$ cat config.mk
export PLATFORM = ihp-sg13g2
export DESIGN_NAME = neander_control
export DESIGN_NICKNAME = d
export VERILOG_FILES = /design/src/rtl/neander_pkg.sv /design/src/rtl/neander_control.sv
export SDC_FILE = /design/constraint.sdc
export NUM_CORES = 1
export LEC_CHECK = 0
export BUFFER_PORTS_ARGS = -buffer_cell sg13g2_buf_2
export CORE_AREA = 20 20 83 86
export CTS_CLUSTER_DIAMETER = 40
export DETAILED_ROUTE_END_ITERATION = 10
export DIE_AREA = 0 0 103 106
export GPL_ROUTABILITY_DRIVEN = 1
export PLACE_DENSITY = 0.66
export SYNTH_ARGS = -nofsm -noshare
export SYNTH_HDL_FRONTEND = slang
export SYNTH_SLANG_ARGS = --single-unit
$ cat constraint.sdc
create_clock -name clk -period 3.8 [get_ports clk]
set_clock_uncertainty 0.05 [all_clocks]
set_input_delay 0.95 -clock clk [delete_from_list [all_inputs] [get_ports clk]]
set_output_delay 0.95 -clock clk [all_outputs]
set_load 0.1 [all_outputs]
$ cat src/rtl/neander_pkg.sv
// Shared types for the Neander control unit: opcodes, ULA operations, FSM states
// and the datapath mux-select encodings.
package neander_pkg;

   typedef enum logic [3:0] {
      OP_NOP = 4'h0,
      OP_STA = 4'h1,
      OP_LDA = 4'h2,
      OP_ADD = 4'h3,
      OP_OR  = 4'h4,
      OP_AND = 4'h5,
      OP_NOT = 4'h6,
      OP_JMP = 4'h8,
      OP_JN  = 4'h9,
      OP_JZ  = 4'hA,
      OP_HLT = 4'hF
   } opcode_t;

   typedef enum logic [2:0] {
      ULA_ADD  = 3'b000,
      ULA_AND  = 3'b001,
      ULA_OR   = 3'b010,
      ULA_NOT  = 3'b011,
      ULA_PASS = 3'b100
   } ula_op_t;

   typedef enum logic [4:0] {
      ST_F0, ST_F1, ST_F2, ST_DEC,
      ST_X0,
      ST_A0, ST_A1, ST_A2, ST_A3, ST_A4,
      ST_S3, ST_S4,
      ST_J0, ST_J1, ST_J2, ST_JSKIP,
      ST_HALT, ST_WAIT
   } state_t;

   localparam logic REM_SRC_PC  = 1'b0;
   localparam logic REM_SRC_RDM = 1'b1;
   localparam logic RDM_SRC_MEM = 1'b0;
   localparam logic RDM_SRC_AC  = 1'b1;

   // ULA operation applied in the final step of a memory-operand instruction.
   function automatic ula_op_t ula_for(input opcode_t op);
      case (op)
         OP_ADD:  return ULA_ADD;
         OP_OR:   return ULA_OR;
         OP_AND:  return ULA_AND;
         default: return ULA_PASS;
      endcase
   endfunction

endpackage

$ cat src/rtl/neander_control.sv
// Neander control unit: Moore FSM sequencing fetch/decode/execute and driving every
// datapath load, enable and mux select from the latched opcode and the N/Z flags.
module neander_control
   import neander_pkg::*;
#(
   parameter int OPC_W      = 4,
   parameter int MEM_RD_LAT = 1
) (
   input  logic             clk,
   input  logic             rst,
   input  logic             en,
   input  logic [OPC_W-1:0] opcode,
   input  logic             flag_n,
   input  logic             flag_z,
   output logic             pc_load,
   output logic             pc_inc,
   output logic             rem_load,
   output logic             rem_sel,
   output logic             rdm_load,
   output logic             rdm_sel,
   output logic             mem_write,
   output logic             ri_load,
   output logic             ac_load,
   output logic [2:0]       sel_ula,
   output logic             nz_load,
   output logic             halted
);

   localparam bit         HAS_WAIT  = (MEM_RD_LAT > 1);
   localparam logic [1:0] WAIT_INIT = 2'(HAS_WAIT ? MEM_RD_LAT - 2 : 0);

   state_t     state_q, state_d;
   state_t     ret_q, ret_d;
   state_t     tgt;
   opcode_t    op_q, op_d;
   opcode_t    opc;
   logic [1:0] cnt_q, cnt_d;
   logic       rem_step;

   assign opc = opcode_t'(opcode[3:0]);

   always_ff @(posedge clk or posedge rst) begin
      if (rst) begin
         state_q <= ST_F0;
         ret_q   <= ST_F0;
         op_q    <= OP_NOP;
         cnt_q   <= '0;
      end else begin
         state_q <= state_d;
         ret_q   <= ret_d;
         op_q    <= op_d;
         cnt_q   <= cnt_d;
      end
   end

   always_comb begin
      state_d  = state_q;
      ret_d    = ret_q;
      cnt_d    = cnt_q;
      op_d     = op_q;
      tgt      = state_q;
      rem_step = 1'b0;
      if (en) begin
         case (state_q)
            ST_F0:    begin tgt = ST_F1; rem_step = 1'b1; end
            ST_F1:    tgt = ST_F2;
            ST_F2:    tgt = ST_DEC;
            ST_DEC: begin
               // Opcode and flags are captured here; later flag changes cannot redirect a jump.
               op_d = opc;
               case (opc)
                  OP_NOT:                                tgt = ST_X0;
                  OP_STA, OP_LDA, OP_ADD, OP_OR, OP_AND: tgt = ST_A0;
                  OP_JMP:                                tgt = ST_J0;
                  OP_JN:                                 tgt = flag_n ? ST_J0 : ST_JSKIP;
                  OP_JZ:                                 tgt = flag_z ? ST_J0 : ST_JSKIP;
                  OP_HLT:                                tgt = ST_HALT;
                  default:                               tgt = ST_F0;
               endcase
            end
            ST_X0:    tgt = ST_F0;
            ST_A0:    begin tgt = ST_A1; rem_step = 1'b1; end
            ST_A1:    tgt = ST_A2;
            ST_A2:    begin tgt = (op_q == OP_STA) ? ST_S3 : ST_A3; rem_step = 1'b1; end
            ST_A3:    tgt = ST_A4;
            ST_S3:    tgt = ST_S4;
            ST_J0:    begin tgt = ST_J1; rem_step = 1'b1; end
            ST_J1:    tgt = ST_J2;
            ST_A4, ST_S4, ST_J2, ST_JSKIP: tgt = ST_F0;
            ST_WAIT: begin
               if (cnt_q == 2'd0) begin
                  tgt = ret_q;
               end else begin
                  tgt   = ST_WAIT;
                  cnt_d = cnt_q - 2'd1;
               end
            end
            default:  tgt = state_q;
         endcase
         // Any REM load detours through WAIT so the memory has settled before RDM samples it.
         if (rem_step && HAS_WAIT) begin
            state_d = ST_WAIT;
            ret_d   = tgt;
            cnt_d   = WAIT_INIT;
         end else begin
            state_d = tgt;
         end
      end
   end

   always_comb begin
      pc_load   = 1'b0;
      pc_inc    = 1'b0;
      rem_load  = 1'b0;
      rem_sel   = REM_SRC_PC;
      rdm_load  = 1'b0;
      rdm_sel   = RDM_SRC_MEM;
      mem_write = 1'b0;
      ri_load   = 1'b0;
      ac_load   = 1'b0;
      sel_ula   = ULA_ADD;
      nz_load   = 1'b0;
      halted    = 1'b0;
      if (en && !rst) begin
         case (state_q)
            ST_F0, ST_A0, ST_J0: rem_load = 1'b1;
            ST_F1, ST_A1: begin
               rdm_load = 1'b1;
               pc_inc   = 1'b1;
            end
            ST_F2:        ri_load = 1'b1;
            ST_X0: begin
               ac_load = 1'b1;
               nz_load = 1'b1;
               sel_ula = ULA_NOT;
            end
            ST_A2: begin
               rem_load = 1'b1;
               rem_sel  = REM_SRC_RDM;
            end
            ST_A3, ST_J1: rdm_load = 1'b1;
            ST_A4: begin
               ac_load = 1'b1;
               nz_load = 1'b1;
               sel_ula = ula_for(op_q);
            end
            ST_S3: begin
               rdm_load = 1'b1;
               rdm_sel  = RDM_SRC_AC;
            end
            ST_S4:        mem_write = 1'b1;
            ST_J2:        pc_load   = 1'b1;
            ST_JSKIP:     pc_inc    = 1'b1;
            ST_HALT:      halted    = 1'b1;
            default:      ;
         endcase
      end
   end

endmodule

==> results.yml, run 1 <==
sta:
  fin_crit_sh_pct: 75.9
  fmax_ghz: 0.347
  fanout_violations: 0
  max_slew_margin_pct: 91.2
  final_max_slew_viol_count: 0
  timing.hold.ws_ps: 246
  setup_viol: 0
  fin_ws_ps: 915
  setup_tns_ps: 0
  finalHoldViolations: 0
  rsz0062_at_grt: "false"
  min_period_ps: 2880
  tightest_slew_ps: 220
logic_synthesis:
  yosysUniqueCellTypes: 29
  synth_seq_cells: 11
  syn_nets: 136
  yosysSeqAreaShare_pct: 31.5
  yosysWarnings: 1
  synthCells: 127
  syn_area_mm2: 0.00171
  avgSynthCellArea_um2: 13.5
clocking:
  insertion_delay_ps: 150
  cts_root_buf: "buf_2"
  clk_path_buf_depth: 2
  cts_inserted_buffers: 3
  htreeDepth: 1
  post-cts-setup-buffer-count: 0
  clock-sinks: 11
  clk_pin_slew_ps: 60
  cts_resized: 0
  cts.hold.buffers_added: 0
  cts_tree: "built"
floorplanning:
  start_util_pct: 45.4
  tap_cells: 0
  die_h_um: 106
  coreArea_mm2: 0.00377
  io_pins: 23
  rows: 16
  die-area_mm2: 0.0109
  die_w_um: 103
route:
  drt-metal2-wl_um: 1540
  wl_per_cell_um: 21.0
  vias_per_cell: 6.16
  dr_wl_metal4_um: 107
  drtIter0Drc: 43
  drc_errors: 0
  dr.pass1.iters: 4
  vias: 936
  antenna_left: 0
  wl_um: 3190
  routed-wl-metal3_um: 1540
setup_path:
  end_kind: "output pin"
  critPathRequiredTime_ps: 2800
  rr_worst_depth: 5
  cp_max_fo: 7
  crit_type: "in -> out"
  worstSetupStartpointType: "primary input"
  crit_arrival_ps: 1880
power:
  p_leak_nw: 123
  powerDensity_mw_per_mm2: 284
  vdd_drop_max_mv: 1.79
global_routing:
  grt_antenna_before_repair: 0
  grtUsagemetal4_pct: 0
  grt_busiest_layer: "Metal2"
  globalRoutemetal2Util_pct: 10.4
  grt_pass1_wl_um: 5190
  grt_overflow: 0
  grt_usage_pct: 4.17
  grtUsagemetal3_pct: 6.81
  grt_max_degree: 9
  grt_pass1_vias: 935
worst_hold_path:
  holdPathStages: 1
  worstHoldPathType: "reg -> reg"
cells_and_area:
  nets: 162
  area_growth_pct: 8.47
  drive_above_1_share_pct: 18.4
  final_util_pct: 49.2
  diodes: 0
  nFillCells: 252
placement:
  gp_congestion: 0.508
  pre_cts_slack_ps: 901
  io_buffers: 22
  hpwl_um: 2660
status:
  status: "complete, no violations"
job:
  maxCapViolations: 0
through the flow:
step                instance area, um2  instances  power (mW)
floorplan                         1710        127       0.476
global placement                  1830        148       0.493
detailed placement                1830        148       0.490
CTS                               1860        152       0.528
global route                      1860        152       0.562
finish                            1860        152       0.527
layout by cell type (no fill, tap or decap):
master / n
nand2b_1: 6
or4_1: 1
or2_1: 2
or3_1: 1
nor2b_1: 11
dfrbpq_1: 11
nor3_1: 8
xnor2_1: 1
o21ai_1: 9
nand2_1: 10
buf_2: 25
and2_1: 6
mux2_1: 5
buf_1: 6
a21o_1: 3
nor4_1: 3
nand2b_2: 1
nand4_1: 1
inv_1: 9
a221oi_1: 2
or2_2: 2
nand3_1: 3
a21oi_1: 9
a22oi_1: 5
nand3b_1: 3
nor2_1: 9
registers in the layout, indices dropped and copies added (netlist names):
| signal | flops |
|---|---|
| cnt_q | 2 |
| op_q | 4 |
| state_q | 5 |
synthesized netlist by cell type, drive strengths merged:
library cell  number  area share (%)
dfrbpq            11              31
nor2b             11             5.8
nand2             10             4.2
a21oi              9             4.8
nor2               9             3.8
o21ai              9             4.8
inv                8             2.5
nor3               8             4.2
buf                7             7.6
nand2b             7             4.0
and2               6             3.2
a22oi              5             3.2
mux2               5             5.3
or2                4             2.3
a21o               3             2.2
nand3              3             1.6
nand3b             3             2.2
nor4               3             1.9
a221oi             2             1.7
nand4              1            0.64
or3                1            0.74
or4                1            0.85
xnor2              1            0.85
logic make-up (layout without fill, tap and decap cells):
logic type	after synthesis	count (layout)	share of synthesized area (%)
and+or+nand+nor	67	67	35.6
xor gates and xnor gates	1	1	0.848
muxes	5	5	5.30
buffers and inverters	15	40	10.2
DFF	11	11	31.5
AOI/OAI and AO/OA	28	28	16.6
critical path, cell delays in order:
cell	delay (ps)
buf_2	60
inv_1	130
nand2b_1	200
nor3_1	180
nor2b_1	140
buf_2	220
report_power, final:
| part | total, mW | switching (mW) | internal, mW |
|---|---|---|---|
| Sequential | 0.238 | 0.0290 | 0.209 |
| Combinational | 0.252 | 0.154 | 0.0980 |
| Clock | 0.0371 | 0.0205 | 0.0165 |
worst paths after layout:
check / start / endpoint / slack [ps]
max in group asynchronous: rst / state_q[0] / 2400
min reg2reg: cnt_q[1] / cnt_q[1] / 250
max reg2reg: state_q[0] / state_q[1] / 2580
min: cnt_q[1] / cnt_q[1] / 250
min in group asynchronous: rst / state_q[2] / 1070
max: rst / ri_load / 920
cell type report:
type	count	area [um2]	area share, %
repair buffers	28	243	13.1
clock inverters	1	5.44	0.293
clock buffers	3	27.2	1.46
multi-input cells	101	1000	53.8
inverters	8	43.5	2.34
flip-flops and latches	11	539	29.0
routing by layer:
metal   vias up  part of all wire (%)
Metal5        -                     0
Metal4        0                   3.4
Metal3       28                    48
Metal2      412                    48
Metal1      496                     -
(Power assumes the default switching activity.)
==> run 2: changes to the inputs <==
- ABC_AREA: default -> 1
- PLACE_DENSITY: 0.66 -> 0.68
- clock period: 3.8 -> 3 ns (I/O delays scaled with it)
==> run 2 against run 1 <==
  * Sequential cell count unchanged
  * Highest routed layer unchanged
  * Final area increased by 9.2%
  * Count of clock-buffer cells in the layout is the same
  * Core utilization is 4.5 points higher
  * Combinational power grew 69%
  * Critical endpoint unchanged
  * Via count rose by 16%
  * Non-clock buffer count is 4 lower
  * Wire length increased by 21%
==> results.yml, run 2 <==
status:
  status: "complete, no violations"
global_routing:
  grt_antenna_before_repair: 0
  grt_max_degree: 9
  grt_pass1_vias: 1046
  grt_pass1_wl_um: 6290
  grt_usage_pct: 5.13
  grt_overflow: 0
sta:
  rsz0062_at_grt: "false"
  tightest_slew_ps: 245
  fin_ws_ps: 592
  final_max_slew_viol_count: 0
  finalHoldViolations: 0
  setup_viol: 0
  fanout_violations: 0
  fmax_ghz: 0.415
  fin_crit_sh_pct: 80.3
  max_slew_margin_pct: 90.2
  min_period_ps: 2410
clocking:
  insertion_delay_ps: 160
  post-cts-setup-buffer-count: 0
  cts_tree: "built"
  clock-sinks: 11
  cts_root_buf: "buf_2"
  cts_inserted_buffers: 3
  clk_pin_slew_ps: 60
  htreeDepth: 1
  clk_path_buf_depth: 2
  cts_resized: 0
  cts.hold.buffers_added: 0
logic_synthesis:
  synth_top_area_share_pct: 30.0
  synth_comb_area_leader: "simple AND/OR/NAND/NOR gates"
  synth_area_leader_cell: "dfrbpq_1"
  syn_area_mm2: 0.00179
  synth_seq_cells: 11
  synth_top_flop_cell: "dfrbpq_1"
  synth_compound_area_share_pct: 6.57
  yosysUniqueCellTypes: 20
  synthCells: 171
  yosysMostFrequentCell: "nand2_1"
  synth_common_cells: "nand2_1 (40), nor2_1 (31), inv_1 (25), nand3_1 (21), nor3_1 (12)"
  synth_xor_area_share_pct: 0.809
  yosys-top-cells-area: "dfrbpq_1 (30%), nand2_1 (16%), nor2_1 (13%)"
  yosysSeqAreaShare_pct: 30.0
  synthMuxAreaShare_pct: 1.01
  yosysWarnings: 1
  syn_nets: 180
  avgSynthCellArea_um2: 10.5
  synth-simple-area-share_pct: 52.1
placement:
  io_buffers: 22
  dp.cells: 193
  place_area_mm2: 0.00200
  hpwl_um: 3300
  pre_cts_slack_ps: 601
  gp_congestion: 0.510
power:
  powerDensity_mw_per_mm2: 397
  p_leak_nw: 113
  vdd_drop_max_mv: 3.38
  power_mw: 0.806
worst_hold_path:
  worstHoldPathType: "reg -> reg"
setup_path:
  worstPathCellList: "buf_2 > inv_1 > nor2_1 > inv_1 > buf_1 > nor3_1 > buf_2"
  worstSetupStartpointType: "primary input"
  slowest_delay_ps: 240
  slowest_stage: "buf_2"
  crit_type: "in -> out"
  cp_max_fo: 8
  critPathRequiredTime_ps: 2200
  regToRegSetupSlack_ps: 1680
  crit_arrival_ps: 1610
  path_buf_inv: 5
  critPathTopFamily: "buffers and inverters"
  end_kind: "output pin"
cells_and_area:
  largest_reg_flops: 5
  fin_cells: 197
  top_regs: "state_q (5), op_q (4), cnt_q (2)"
  nFillCells: 250
  drive_above_1_share_pct: 16.2
  diodes: 0
  nets: 207
  finalInstanceArea_mm2: 0.00203
  final_util_pct: 53.8
  largest_register: "state_q"
  final_cell_mix: "nand2_1 (40), nor2_1 (30), inv_1 (26)"
  final_common_cell: "nand2_1"
  area_growth_pct: 13.0
route:
  drc_errors: 0
  antenna_left: 0
  vias: 1089
  wl_um: 3840
  dr.pass1.iters: 4
  vias_per_cell: 5.53
  drtIter0Drc: 109
  wl_per_cell_um: 19.5
floorplanning:
  start_util_pct: 47.5
  die_h_um: 106
  rows: 16
  die-area_mm2: 0.0109
  die_w_um: 103
  coreArea_mm2: 0.00377
  tap_cells: 0
  io_pins: 23
job:
  maxCapViolations: 0
==> run 2: changes by cell type in the layout (fill, tap and decap cells not counted), moves of 5 or more <==
cell     delta
nor2_1     +21
a22oi_1     -5
nor2b_1     -8
inv_1      +17
o21ai_1     -6
nand3_1    +18
nand2_1    +30
and2_1      -5
==> run 2: area by class of cell <==
| type | instances | area [um2] | share of cell area (%) |
|---|---|---|---|
| clock inverters | 1 | 5.44 | 0.268 |
| clock buffers | 3 | 27.2 | 1.34 |
| flip-flops and latches | 11 | 539 | 26.6 |
| repair buffers | 24 | 214 | 10.6 |
| inverters | 27 | 154 | 7.60 |
| multi-input cells | 131 | 1090 | 53.7 |
==> run 2: tightest hold or removal path: stages (launching register included) <==
cell,delay (ps)
dfrbpq_1,180
inv_1,40
a21oi_1,30
==> run 2: kinds of logic (layout without fill, tap and decap cells) <==
logic type	Yosys count	after routing
xor+xnor	1	1
compound gates	13	13
mux	1	1
buf+inv	29	55
flops	11	11
simple gates	116	116
==> run 2: metal layers <==
layer	GRT usage [%]	wire [um]	up-vias
Metal5	0	0	-
Metal4	0	116	0
Metal3	8.00	1680	21
Metal2	13.3	2040	472
Metal1	-	-	596
==> run 2: final timing paths <==
| check | end | start | cells past startpoint |
|---|---|---|---|
| setup / recovery | ri_load | en | 7 |
| hold / removal | cnt_q[1] | cnt_q[1] | 2 |
| setup reg to reg | state_q[2] | state_q[4] | 10 |
| hold reg to reg | cnt_q[1] | cnt_q[1] | 2 |
| max in group asynchronous | state_q[1] | rst | 3 |
| min in group asynchronous | op_q[1] | rst | 2 |
==> run 2: report_power, final <==
group | switching, mW | total (mW) | internal, mW
Clock | 0.0289 | 0.0499 | 0.0209
Sequential | 0.0393 | 0.329 | 0.290
Combinational | 0.295 | 0.427 | 0.131
Total | 0.363 | 0.806 | 0.442
==> run 2: stage by stage <==
step / setup TNS, ps / hold slack (ps)
CTS: 0 / 236
floorplan: -80.7 / 199
finish: 0 / 230
detailed placement: 0 / 218
global route: 0 / 254
global placement: 0 / 211
==> run 3: changes to the inputs <==
- ABC_AREA: 1 -> 0
- PLACE_DENSITY: 0.68 -> 0.69
- clock period: 3 -> 2.1 ns (I/O delays scaled with it)
==> run 3 against run 2 <==
  * Cell count is 22% lower
  * Combinational power grew 13%
  * Sequential power is 32% higher
  * Worst setup slack got worse by 420 ps
  * Register-to-register slack lost 800 ps
  * Via count is 14% lower
  * Sequential cell count unchanged
  * Die area is the same
  * Non-clock buffer count grew 5
  * Power grew 22%
  * Critical path type unchanged
  * Critical endpoint is now sel_ula[2]
  * Largest cell class unchanged
==> results.yml, run 3 (synthesis gave the netlist of run 1 again) <==
cells_and_area:
  finalInstanceArea_mm2: 0.00199
  final_cell_mix: "buf_2 (21), dfrbpq_1 (11), nand2_1 (10)"
  largest_register: "state_q"
  diodes: 0
  top_regs: "state_q (5), op_q (4), cnt_q (2)"
  final_common_cell: "buf_2"
  fin_cells: 153
  drive_above_1_share_pct: 23.5
  final_util_pct: 52.7
  nets: 163
  largest_reg_flops: 5
  area_growth_pct: 16.1
setup_path:
  cp_max_fo: 6
  critPathRequiredTime_ps: 1520
  end_kind: "output pin"
  path_depth: 6
  r2r_start: "state_q[0]"
  crit_type: "in -> out"
  path_buf_inv: 2
  critPathMostFrequentCell: "nand2b_1"
  worstPathCellList: "buf_2 > nand2b_1 > nand2b_1 > nand2b_1 > nor3_2 > buf_16"
  rr_worst_depth: 5
  regToRegSetupSlack_ps: 880
  crit_arrival_ps: 1350
  cp-startpoint: "en"
  worstSetupStartpointType: "primary input"
  worstReg2RegEnd: "state_q[4]"
  slowest_delay_ps: 200
  slowest_stage: "nand2b_1"
  critPathTopFamily: "simple AND/OR/NAND/NOR gates"
placement:
  gp_congestion: 0.511
  io_buffers: 22
  hpwl_um: 2750
  pre_cts_slack_ps: 170
  place_area_mm2: 0.00196
  dp.cells: 149
clocking:
  cts_inserted_buffers: 3
  htreeDepth: 1
  post-cts-setup-buffer-count: 0
  cts.hold.buffers_added: 0
  clk_pin_slew_ps: 60
  cts_resized: 0
  clock-sinks: 11
  cts_tree: "built"
  insertion_delay_ps: 170
  clk_path_buf_depth: 2
  cts_root_buf: "buf_2"
sta:
  max_slew_margin_pct: 91.3
  final_max_slew_viol_count: 0
  fin_ws_ps: 171
  fanout_violations: 0
  finalHoldViolations: 0
  setup_viol: 0
  tightest_slew_ps: 219
  rsz0062_at_grt: "false"
  timing.hold.ws_ps: 254
  fin_crit_sh_pct: 91.9
  fmax_ghz: 0.518
  min_period_ps: 1930
floorplanning:
  coreArea_mm2: 0.00377
  die_h_um: 106
  tap_cells: 0
  rows: 16
  io_pins: 23
  start_util_pct: 45.4
  die_w_um: 103
  die-area_mm2: 0.0109
route:
  dr_wl_metal4_um: 144
  vias_per_cell: 6.11
  vias: 935
  antenna_left: 0
  drc_errors: 0
  drtIter0Drc: 83
  dr.pass1.iters: 4
  routed-wl-metal3_um: 1480
  wl_per_cell_um: 21.5
  drt-metal2-wl_um: 1670
  wl_um: 3290
global_routing:
  grt_usage_pct: 4.49
  grt_overflow: 0
  grt_max_degree: 9
  grt_pass1_wl_um: 5400
  grt_pass1_vias: 949
  grt_antenna_before_repair: 0
job:
  maxCapViolations: 0
worst_hold_path:
  holdPathStages: 1
  hold-path-endpoint: "cnt_q[1]"
  worstHoldPathType: "reg -> reg"
  hold_path_startpoint: "cnt_q[1]"
power:
  p_leak_nw: 124
  powerDensity_mw_per_mm2: 496
  vdd_drop_max_mv: 4.39
status:
  status: "complete, no violations"
[run 3: area by class of cell]
cell class / instances / area [um2]
clock buffer: 3 / 27.2
clock inverter: 1 / 5.44
fill: 221 / 1790
inverter: 8 / 45.4
multi-input combinational: 101 / 1040
sequential: 11 / 539
timing repair buffer: 29 / 330
[run 3: per-layer routing]
layer   vias up  GRT usage (%)  share of wire (%)
Metal1      497              -                  -
Metal2      408           11.8                 51
Metal3       30           6.78                 45
Metal4        0          0.138                4.4
Metal5        -              0                  0
[run 3: report_power, final]
| group | internal (mW) | switching, mW |
|---|---|---|
| logic | 0.194 | 0.287 |
| clock network | 0.0299 | 0.0415 |
| registers | 0.379 | 0.0553 |
[run 3: worst max path at each step]
stage,to,slack (ps)
floorplan,rdm_load,-250
global placement,sel_ula[2],190
detailed placement,sel_ula[2],170
CTS,sel_ula[2],170
global route,sel_ula[2],100
finish,sel_ula[2],170
[run 3: stage by stage]
| step | setup TNS, ps | power, mW |
|---|---|---|
| floorplan | -709 | 0.876 |
| detailed placement | 0 | 0.919 |
| global placement | 0 | 0.913 |
| CTS | 0 | 0.991 |
| global route | 0 | 1.05 |
| finish | 0 | 0.987 |
